--- src/rtl/mem_interface_if.sv ---
// Bus, memory and handshake signals between the LC-3 datapath/control
// logic and the memory interface block. The slave view belongs to
// mem_interface. The master view belongs to whoever drives the bus and
// requests, and services the memory.
interface mem_interface_if;
    logic [15:0] bus_in;
    logic        LD_MAR;
    logic        LD_MDR;
    logic        MIO_EN;
    logic        MEM_RD;
    logic        MEM_WR;
    logic [15:0] mem_rdata;
    logic [15:0] MAR;
    logic [15:0] MDR;
    logic        R;
    logic [15:0] mem_addr;
    logic [15:0] mem_wdata;
    logic        mem_en;
    logic        mem_we;

    modport slave (
        input  bus_in, LD_MAR, LD_MDR, MIO_EN, MEM_RD, MEM_WR, mem_rdata,
        output MAR, MDR, R, mem_addr, mem_wdata, mem_en, mem_we
    );

    modport master (
        output bus_in, LD_MAR, LD_MDR, MIO_EN, MEM_RD, MEM_WR, mem_rdata,
        input  MAR, MDR, R, mem_addr, mem_wdata, mem_en, mem_we
    );
endinterface

--- src/rtl/mem_interface.sv ---
// LC-3 memory interface: captures the datapath bus into MAR/MDR and runs
// fixed-latency read/write cycles against on-chip memory. R tells the
// control FSM that the access has finished. R stays high until both
// requests drop, so a held request cannot retrigger an access.
module mem_interface #(
    parameter int WAIT_CYCLES = 2
) (
    input  logic            Clk,
    input  logic            Reset,
    mem_interface_if.slave  mif
);
    localparam int            CW       = $clog2(WAIT_CYCLES + 1);
    localparam logic [CW-1:0] LAST_CNT = CW'(WAIT_CYCLES - 1);
    localparam logic [CW-1:0] ONE_CNT  = CW'(1);
    localparam logic [CW-1:0] ZERO_CNT = CW'(0);

    typedef enum logic [1:0] {
        IDLE    = 2'd0,
        RD_WAIT = 2'd1,
        WR_WAIT = 2'd2,
        DONE    = 2'd3
    } state_t;

    state_t        state_r;
    state_t        state_s;
    logic [CW-1:0] cnt_r;
    logic [15:0]   mar_r;
    logic [15:0]   mdr_r;
    logic [15:0]   rdata_r;
    logic          last_s;
    logic          mem_en_s;
    logic          mem_we_s;
    logic          ready_s;

    assign last_s = (cnt_r == LAST_CNT);

    // State register; reset aborts any access in flight.
    always_ff @(posedge Clk) begin
        if (Reset) begin
            state_r <= IDLE;
        end else begin
            state_r <= state_s;
        end
    end

    // Next-state logic: write has priority over read, and DONE waits for both requests to drop.
    always_comb begin
        state_s = state_r;
        case (state_r)
            IDLE: begin
                if (mif.MEM_WR) begin
                    state_s = WR_WAIT;
                end else if (mif.MEM_RD) begin
                    state_s = RD_WAIT;
                end else begin
                    state_s = IDLE;
                end
            end
            RD_WAIT: begin
                if (last_s) begin
                    state_s = DONE;
                end else begin
                    state_s = RD_WAIT;
                end
            end
            WR_WAIT: begin
                if (last_s) begin
                    state_s = DONE;
                end else begin
                    state_s = WR_WAIT;
                end
            end
            DONE: begin
                if (!mif.MEM_RD && !mif.MEM_WR) begin
                    state_s = IDLE;
                end else begin
                    state_s = DONE;
                end
            end
            default: begin
                state_s = IDLE;
            end
        endcase
    end

    // Moore output decode; the outputs depend only on the state register.
    always_comb begin
        mem_en_s = 1'b0;
        mem_we_s = 1'b0;
        ready_s  = 1'b0;
        case (state_r)
            IDLE: begin
                mem_en_s = 1'b0;
            end
            RD_WAIT: begin
                mem_en_s = 1'b1;
            end
            WR_WAIT: begin
                mem_en_s = 1'b1;
                mem_we_s = 1'b1;
            end
            DONE: begin
                ready_s = 1'b1;
            end
            default: begin
                ready_s = 1'b0;
            end
        endcase
    end

    // Wait counter: IDLE holds it at zero so every access starts counting from zero.
    always_ff @(posedge Clk) begin
        if (Reset) begin
            cnt_r <= ZERO_CNT;
        end else begin
            case (state_r)
                RD_WAIT, WR_WAIT: cnt_r <= cnt_r + ONE_CNT;
                default:          cnt_r <= ZERO_CNT;
            endcase
        end
    end

    // Datapath registers: read-data capture on the last read cycle, and MAR/MDR loads frozen while memory uses them.
    always_ff @(posedge Clk) begin
        if (Reset) begin
            rdata_r <= 16'h0000;
            mar_r   <= 16'h0000;
            mdr_r   <= 16'h0000;
        end else begin
            if ((state_r == RD_WAIT) && last_s) begin
                rdata_r <= mif.mem_rdata;
            end
            if (mif.LD_MAR && (state_r != RD_WAIT) && (state_r != WR_WAIT)) begin
                mar_r <= mif.bus_in;
            end
            if (mif.LD_MDR && (state_r != WR_WAIT)) begin
                mdr_r <= mif.MIO_EN ? rdata_r : mif.bus_in;
            end
        end
    end

    assign mif.MAR       = mar_r;
    assign mif.MDR       = mdr_r;
    assign mif.mem_addr  = mar_r;
    assign mif.mem_wdata = mdr_r;
    assign mif.R         = ready_s;
    assign mif.mem_en    = mem_en_s;
    assign mif.mem_we    = mem_we_s;
endmodule

--- src/flat_wrapper.sv ---
// flat-port wrapper written by rule: the top's interface ports become plain ports
module mem_interface_flat 
#(
    parameter int WAIT_CYCLES = 2
)
  (Clk, Reset, mif_bus_in, mif_LD_MAR, mif_LD_MDR, mif_MIO_EN, mif_MEM_RD, mif_MEM_WR, mif_mem_rdata, mif_MAR, mif_MDR, mif_R, mif_mem_addr, mif_mem_wdata, mif_mem_en, mif_mem_we);
  mem_interface_if mif_i ();
  input  logic Clk;
  input  logic Reset;
  input wire logic [$bits(mif_i.bus_in)-1:0] mif_bus_in;
  input wire logic [$bits(mif_i.LD_MAR)-1:0] mif_LD_MAR;
  input wire logic [$bits(mif_i.LD_MDR)-1:0] mif_LD_MDR;
  input wire logic [$bits(mif_i.MIO_EN)-1:0] mif_MIO_EN;
  input wire logic [$bits(mif_i.MEM_RD)-1:0] mif_MEM_RD;
  input wire logic [$bits(mif_i.MEM_WR)-1:0] mif_MEM_WR;
  input wire logic [$bits(mif_i.mem_rdata)-1:0] mif_mem_rdata;
  output wire logic [$bits(mif_i.MAR)-1:0] mif_MAR;
  output wire logic [$bits(mif_i.MDR)-1:0] mif_MDR;
  output wire logic [$bits(mif_i.R)-1:0] mif_R;
  output wire logic [$bits(mif_i.mem_addr)-1:0] mif_mem_addr;
  output wire logic [$bits(mif_i.mem_wdata)-1:0] mif_mem_wdata;
  output wire logic [$bits(mif_i.mem_en)-1:0] mif_mem_en;
  output wire logic [$bits(mif_i.mem_we)-1:0] mif_mem_we;
  assign mif_i.bus_in = mif_bus_in;
  assign mif_i.LD_MAR = mif_LD_MAR;
  assign mif_i.LD_MDR = mif_LD_MDR;
  assign mif_i.MIO_EN = mif_MIO_EN;
  assign mif_i.MEM_RD = mif_MEM_RD;
  assign mif_i.MEM_WR = mif_MEM_WR;
  assign mif_i.mem_rdata = mif_mem_rdata;
  assign mif_MAR = mif_i.MAR;
  assign mif_MDR = mif_i.MDR;
  assign mif_R = mif_i.R;
  assign mif_mem_addr = mif_i.mem_addr;
  assign mif_mem_wdata = mif_i.mem_wdata;
  assign mif_mem_en = mif_i.mem_en;
  assign mif_mem_we = mif_i.mem_we;
  mem_interface #(.WAIT_CYCLES(WAIT_CYCLES)) u_core (.Clk(Clk), .Reset(Reset), .mif(mif_i));
endmodule
--- config.mk ---
export PLATFORM = asap7
export DESIGN_NAME = mem_interface_flat
export DESIGN_NICKNAME = d
export VERILOG_FILES = /design/src/rtl/mem_interface_if.sv /design/src/rtl/mem_interface.sv /design/src/flat_wrapper.sv
export SDC_FILE = /design/constraint.sdc
export NUM_CORES = 1
export LEC_CHECK = 0
export ABC_AREA = 1
export CAP_MARGIN = 20
export CORE_UTILIZATION = 59
export CORNER = BC
export CTS_CLUSTER_SIZE = 10
export DETAILED_ROUTE_END_ITERATION = 8
export DONT_BUFFER_PORTS = 1
export PLACE_DENSITY_LB_ADDON = 0.15
export SKIP_CTS_REPAIR_TIMING = 1
export SYNTH_ARGS = -nofsm -noshare
export SYNTH_HDL_FRONTEND = slang
export SYNTH_SLANG_ARGS = --single-unit
--- constraint.sdc ---
# times in ps, capacitances in fF
create_clock -name Clk -period 330 [get_ports Clk]
set_input_delay 33 -clock Clk [delete_from_list [all_inputs] [get_ports Clk]]
set_output_delay 33 -clock Clk [all_outputs]
set_load 5 [all_outputs]
==> results of run 1 <==
==> final timing paths <==
check | endpoint
setup / recovery | mif_mem_en
hold / removal | u_core.mif.MAR[5]
setup reg to reg | u_core.mif.MDR[6]
hold reg to reg | u_core.mif.MDR[7]
==> placed cells by master (no fill, tap or decap) <==
cell,Yosys,layout
INVx2,3,3
NAND2x2,1,1
BUFx3,1,1
XNOR2x2,1,1
INVx5,1,1
INVx3,0,1
BUFx12,0,1
INVx1,38,38
AND3x1,1,1
NOR2x1,20,20
NOR2x2,21,21
AOI21x1,35,35
OA21x2,1,1
DFFHQNx1,52,52
OAI21x1,48,48
AO21x1,18,18
INVx11,1,1
BUFx2,41,45
XOR2x2,1,1
NAND3x1,16,16
NAND2x1,38,38
==> report_power, final <==
| part | switching (uW) | internal, uW |
|---|---|---|
| clock network | 75.2 | 47.1 |
| registers | 8.86 | 262 |
| logic | 149 | 47.5 |
==> state kept, by name, indices dropped and copies added (netlist names) <==
register	flops
u_core.cnt_r	2
u_core.mif.MDR	16
u_core.state_r	2
u_core.rdata_r	16
u_core.mif.MAR	16
==> final cells by class <==
cell class                      count  area [um2]
Timing Repair Buffer               40        2.93
Clock buffer                        7       0.671
Sequential cell                    52        15.2
Multi-Input combinational cell    201        22.6
Inverter                           43        2.13
Fill cell                         428        29.7
Clock inverter                      1      0.0729
Tap cell                           64        1.87
==> layer usage <==
metal  up-vias  wire length, um  GRT usage (%)
M1        1057                -              -
M2        1355              280           16.4
M3         145              376           16.3
M4          79               70           4.16
M5           0               45           3.06
M6           0                0              0
M7           -                0              0
==> kinds of logic after synthesis <==
group,count (synthesis)
compound gates,102
xor+xnor,2
buf+inv,96
flops,52
simple gates,97
==> stage by stage <==
step | hold WS (ps) | worst slack (ps)
6_report | 0.106 | 112
3_5_place_dp | 30.5 | 141
2_1_floorplan | 38.0 | 178
3_3_place_gp | 30.4 | 143
5_1_grt | 1.65 | 105
4_1_cts | -18.2 | 112
==> results_dict.tcl, run 1 <==
set metrics [dict create \
    synth-compound-area-share_pct 25.2 \
    ys_seq_area_share_pct 33.7 \
    placed_area_um2 41.9 \
    drc 0 \
    cts_root_buf "BUFx2" \
    timing.rr.start "u_core.state_r[0]" \
    die_area_um2 115 \
    period_minus_slack_ps 218 \
    clk_pin_slew_ps 33 \
    worstMarginPinSlew_ps 167 \
    synthToLayoutAreaGrowth_pct 1.00 \
    crit_path_start "u_core.state_r[0]" \
    skew_ps 3.63 \
    overflow 0 \
    wl_um 773 \
    die_width_um 10.7 \
    nNetsFinal 382 \
    hpwl_um 542 \
    synth_xor_xnor_area_share_pct 0.713 \
    relSlewSlack_pct 47.8 \
    synth.distinct_cells 23 \
    clk_latency_ps 42 \
    synth.ff_latch_count 52 \
    grt_max_degree 36 \
    outcome "completed" \
    hold_class "in -> reg" \
    drtPass1Iterations 2 \
    detail-route-antenna-nets 0 \
    design_area_um2 45.4 \
    cts.path.max_buffers 2 \
    period_share_pct 66.2 \
    cts_inserted_buffers 5 \
    cpMaxStageDelayCell "XOR2x2" \
    cts_tree "done" \
    synth_ff_type "DFFHQNx1" \
    async_reset_ff_share_pct 0 \
    cp_num_buf_inv 0 \
    path_cells "XOR2x2" \
    whs_path_depth 2 \
    num_io_pins 106 \
    wl_per_cell_um 1.89 \
    yosys-top-cells-count "DFFHQNx1, OAI21x1, BUFx2" \
    hold_violations 0 \
    netlist.area_leader.share_pct 33.7 \
    startpoint_type "register" \
    grt_usage_pct 8.14 \
    drv_cap 0 \
    gp_congestion 0.522 \
    setup_viol_count_final 0 \
    viasPerCell 6.46 \
    p_per_area_nw_per_um2 13000 \
    reg2reg_depth 5 \
    synth.avg_cell_area_um2 0.129 \
    synth_area_um2 45.0 \
    rsz0062_at_grt "false" \
    rrSetupSlack_ps 138 \
    syn_nets 388 \
    max_freq_mhz 4580 \
    setup_tns_ps 0 \
    synthAdderAreaFrac_pct 0 \
    total_power_uw 590 \
    final_cells 408 \
    cp_top_family "XOR/XNOR gates" \
    initial_core_util_pct 59.9 \
    yosys.area_share.simple_pct 24.3 \
    diodes 0 \
    required_ps 297 \
    grt_pass1_vias 2347 \
    path_class "reg -> out" \
    design.core.area_um2 75.1 \
    yosysMostFrequentCell "DFFHQNx1" \
    synthCells 349 \
    initialDrtViolationCount 56 \
    yosysTopAreaCell "DFFHQNx1" \
    rows 32 \
    hp-start "mif_LD_MAR" \
    cts.htree.levels 2 \
    final_core_utilization_pct 60.5 \
    cp.depth 1 \
    worst_ep_arrival_time_ps 185 \
    io_buffers 0 \
    die_h_um 10.7 \
    grt_pass1_wl_um 1160 \
    yosysWarningCount 1 \
    place_inst 361 \
    dr_total_vias 2636 \
    finalMaxSlewViolations 0 \
    synth.area.top_cells "DFFHQNx1, OAI21x1, AOI21x1, NAND2x1, NOR2x2" \
    synth_comb_area_leader "compound AO/OA/AOI/OAI gates" \
    numClockSinks 52 \
    worst_setup_path_end_kind "primary output" \
    total_leakage_power_uw 0.0257 \
    layout-drive-gt1-share_pct 22.7 \
    cpPeakStageDelay_ps 67 \
    peakVddDrop_v 0.00361 \
    path_max_fanout 18 \
]
Note: power is estimated with default switching activity, not from simulation.
==> run 2, diff against run 1 <==
CORE_UTILIZATION = 57   (was 59)
clock period = 190 ps   (was 330 ps; I/O delays follow)
==> run 2 against run 1 <==
  * Combinational power increased by 110%
  * Worst setup slack got worse by 100 ps
  * Hold slack about the same
  * Global-route usage decreased by 0.48 points
  * Power is 80% higher
  * Register-to-register slack worse by 130 ps
==> results_dict.tcl, run 2 (same netlist as run 1, synthesis figures left out) <==
set metrics [dict create \
    required_ps 228 \
    drc 0 \
    design_area_um2 49.3 \
    max_freq_mhz 5480 \
    gp_congestion 0.521 \
    total_power_uw 1060 \
    grt_pass1_wl_um 1170 \
    rsz0062_at_grt "false" \
    viasPerCell 6.13 \
    path_max_fanout 16 \
    p_per_area_nw_per_um2 21600 \
    final_common_cell "BUFx2" \
    synthToLayoutAreaGrowth_pct 9.46 \
    placed_area_um2 42.2 \
    period_share_pct 96.0 \
    numClockSinks 52 \
    worstMarginPinSlew_ps 172 \
    hold_class "in -> reg" \
    finalMaxSlewViolations 0 \
    die_width_um 10.9 \
    cp_top_family "flip-flops" \
    worst_ep_arrival_time_ps 221 \
    diodes 0 \
    skew_ps 4.17 \
    clk_latency_ps 43 \
    grt_usage_pct 7.67 \
    drtPass1Iterations 5 \
    nNetsFinal 431 \
    io_buffers 0 \
    top_usage_layer "M2" \
    total_leakage_power_uw 0.0296 \
    initialDrtViolationCount 64 \
    final_cell_mix "BUFx2, DFFHQNx1, OAI21x1" \
    use_m4_pct 4.31 \
    num_io_pins 106 \
    cts.htree.levels 2 \
    rows 32 \
    initial_core_util_pct 58.8 \
    path_cells "BUFx3 -> XNOR2x2 -> NAND3x1 -> BUFx2 -> AOI21x1" \
    cpPeakStageDelay_ps 55 \
    grt_max_degree 36 \
    layout-drive-gt1-share_pct 32.7 \
    cpMaxStageDelayCell "DFFHQNx2" \
    cp_num_buf_inv 2 \
    m3_usage_pct 13.9 \
    relSlewSlack_pct 46.2 \
    hpwl_um 544 \
    hold_violations 0 \
    drv_cap 0 \
    whs_ps 0.137 \
    worst_setup_path_end_kind "register" \
    wl_per_cell_um 1.73 \
    startpoint_type "register" \
    design.core.area_um2 76.5 \
    use_m2_pct 15.9 \
    die_h_um 10.9 \
    die_area_um2 118 \
    detail-route-antenna-nets 0 \
    cts_tree "done" \
    path_class "reg -> reg" \
    cts_root_buf "BUFx2" \
    cts_inserted_buffers 5 \
    place_ws_ps 21.6 \
    dr_total_vias 2795 \
    peakVddDrop_v 0.00604 \
    clk_pin_slew_ps 35 \
    period_minus_slack_ps 182 \
    outcome "completed" \
    grt_pass1_vias 2385 \
    finalWorstSetupSlack_ps 7.53 \
    cts.path.max_buffers 2 \
    final_core_utilization_pct 64.4 \
    overflow 0 \
    setup_viol_count_final 0 \
    wl_um 790 \
]
==> run 2: final timing paths <==
path / from / end / slack, ps / cells after the start
hold / removal: mif_mem_rdata[0] / u_core.rdata_r[0] / 0.1 / 4
hold reg to reg: u_core.rdata_r[5] / u_core.rdata_r[5] / 50 / 2
setup reg to reg: u_core.state_r[1] / u_core.mif.MAR[9] / 8 / 5
setup / recovery: u_core.state_r[1] / u_core.mif.MAR[9] / 8 / 5
==> run 2: layout make-up <==
class | instances | area [um2]
inverter | 43 | 2.13
multi-input combinational | 201 | 22.6
tap | 64 | 1.87
fill | 408 | 27.3
sequential | 52 | 15.2
timing repair buffer | 89 | 6.85
clock buffer | 7 | 0.598
==> run 2: metrics by stage <==
stage / TNS [ps] / cells
after floorplan: 0 / 349
after global placement: 0 / 364
after detailed placement: 0 / 364
after CTS: -25.3 / 371
after global routing: 0 / 456
final: 0 / 456
==> run 2: layer usage <==
layer	up-vias	routed length, um
M1	1154	-
M2	1417	298
M3	151	392
M4	73	59
M5	0	40
M6	0	0
M7	-	0
==> run 2: worst reg2reg max path: stages (launching register included) <==
cell and delay [ps]:
DFFHQNx2 55, BUFx3 19, XNOR2x2 53, NAND3x1 27
BUFx2 18, AOI21x1 6
==> run 2: report_power, final <==
part / internal (uW) / switching (uW) / total (uW)
sequential: 455 / 13.6 / 469
combinational: 124 / 279 / 404
clock: 61.3 / 131 / 192
total: 641 / 424 / 1060
==> run 3, diff against run 2 <==
==> constraint.sdc (replaced) <==
# times in ps, capacitances in fF
create_clock -name Clk -period 190 [get_ports Clk]
set_input_delay 38 -clock Clk [delete_from_list [all_inputs] [get_ports Clk]]
set_output_delay 38 -clock Clk [all_outputs]
set_load 5 [all_outputs]
==> run 3 against run 2 <==
  * The flow now finishes with violations (setup timing)
  * Non-clock buffer count shrank 44
  * Via count shrank 3.4%
  * Utilization shrank 3.9 points
  * Wire length shrank 2.2%
  * Die area is the same
  * Critical endpoint is now mif_mem_en
  * Final cell count shrank 9.4%
==> results_dict.tcl, run 3 (same netlist as run 1, synthesis figures left out) <==
set metrics [dict create \
    worstMarginPinSlew_ps 165 \
    cts_inserted_buffers 5 \
    crit_path_start "u_core.state_r[1]" \
    path_cells "XOR2x2 -> BUFx12f" \
    whs_ps 1.08 \
    grt_pass1_vias 2416 \
    die_area_um2 118 \
    p_per_area_nw_per_um2 22200 \
    reg2reg_depth 6 \
    design.core.area_um2 76.5 \
    cts.path.max_buffers 2 \
    drv_cap 0 \
    cpPeakStageDelay_ps 59 \
    rrSetupSlack_ps 11 \
    m4_length_um 63 \
    gp_congestion 0.515 \
    multi_input_area_um2 22.6 \
    period_share_pct 101 \
    finalMaxSlewViolations 0 \
    total_power_uw 1030 \
    worst_setup_path_end_kind "primary output" \
    design_area_um2 46.3 \
    worstSetupEndpoint "mif_mem_en" \
    seqCellArea_um2 15.2 \
    grt_usage_pct 7.73 \
    viasPerCell 6.54 \
    cp.depth 2 \
    outcome "finished, violations left" \
    hpwl_um 546 \
    grt_pass1_wl_um 1180 \
    finalWorstSetupSlack_ps -2.63 \
    violations "setup timing" \
    cpMaxStageDelayCell "DFFHQNx2" \
    cts_root_buf "BUFx2" \
    io_buffers 0 \
    rsz0062_at_grt "true" \
    wl_m2_um 292 \
    overflow 0 \
    wl_per_cell_um 1.87 \
    fillerInstances 441 \
    diodes 0 \
    nNetsFinal 387 \
    setup_viol_count_final 1 \
    relSlewSlack_pct 48.3 \
    required_ps 152 \
    placed_area_um2 42.3 \
    path_class "reg -> out" \
    clk_pin_slew_ps 34 \
    detail-route-antenna-nets 0 \
    final_cells 413 \
    initialDrtViolationCount 33 \
    period_minus_slack_ps 193 \
    hold_class "in -> reg" \
    place_inst 364 \
    path_max_fanout 7 \
    cts_tree "done" \
    drtPass1Iterations 3 \
    r2r-end "u_core.mif.MDR[15]" \
    cp_num_buf_inv 1 \
    worst_ep_arrival_time_ps 155 \
    routed.top_layer "M5" \
    startpoint_type "register" \
    hold_violations 0 \
    num_io_pins 106 \
    timing.rr.start "u_core.state_r[0]" \
    die_width_um 10.9 \
    final_cell_mix "DFFHQNx1, OAI21x1, BUFx2" \
    wl_um 773 \
    clk_latency_ps 42 \
    route.m3.wl_um 379 \
    final_common_cell "DFFHQNx1" \
    drc 0 \
    skew_ps 4.41 \
    peakVddDrop_v 0.00604 \
    grt_max_degree 36 \
    max_freq_mhz 5190 \
    rows 32 \
    initial_core_util_pct 58.8 \
    numClockSinks 52 \
    die_h_um 10.9 \
    cts.htree.levels 2 \
    setup_tns_ps -2.63 \
    total_leakage_power_uw 0.0265 \
    dr_total_vias 2699 \
    synthToLayoutAreaGrowth_pct 2.82 \
    layout-drive-gt1-share_pct 24.9 \
    cp_top_family "flip-flops" \
]
run 3: changes by cell type in the layout (fill, tap and decap cells not counted):
cell | before | now
BUFx12f | 0 | 1
BUFx2 | 77 | 42
BUFx3 | 15 | 4
BUFx4 | 0 | 2
BUFx4f | 2 | 1
BUFx6f | 2 | 3
INVx1 | 38 | 36
INVx2 | 3 | 5
run 3: report_power, final:
group / internal, uW / switching [uW]
sequential: 455 / 13.8
combinational: 103 / 266
clock: 62.0 / 129
total: 620 / 408
run 3: metal layers:
layer | vias up | GRT usage, %
M1 | 1067 | -
M2 | 1419 | 15.9
M3 | 140 | 14.7
M4 | 73 | 3.98
M5 | 0 | 3.30
M6 | 0 | 0
M7 | - | 0
run 3: stage by stage:
step                setup slack (ps)  utilization, %
finish                         -2.63            60.5
detailed placement              21.8            55.3
floorplan                       37.0               -
CTS                            -12.6            56.1
global route                   -6.25            60.5
global placement                23.9            55.3
run 3: layout make-up:
| cell class | count | area share [%] |
|---|---|---|
| Timing Repair Buffer | 45 | 8.23 |
| Multi-Input combinational cell | 201 | 48.9 |
| Inverter | 43 | 4.66 |
| Sequential cell | 52 | 32.8 |
| Clock buffer | 8 | 1.36 |
| Tap cell | 64 | 4.03 |
run 3: worst min path at each step:
stage                     slack, ps  depth (start not counted)              start                 end
after CTS                       -13                          1              Reset   u_core.mif.MAR[0]
after global routing              2                          2         mif_LD_MAR   u_core.mif.MAR[1]
after floorplan                  43                          2  mif_mem_rdata[10]  u_core.rdata_r[10]
final                             1                          2         mif_LD_MAR   u_core.mif.MAR[1]
after global placement           36                          1              Reset   u_core.mif.MAR[1]
after detailed placement         35                          1              Reset   u_core.mif.MAR[0]
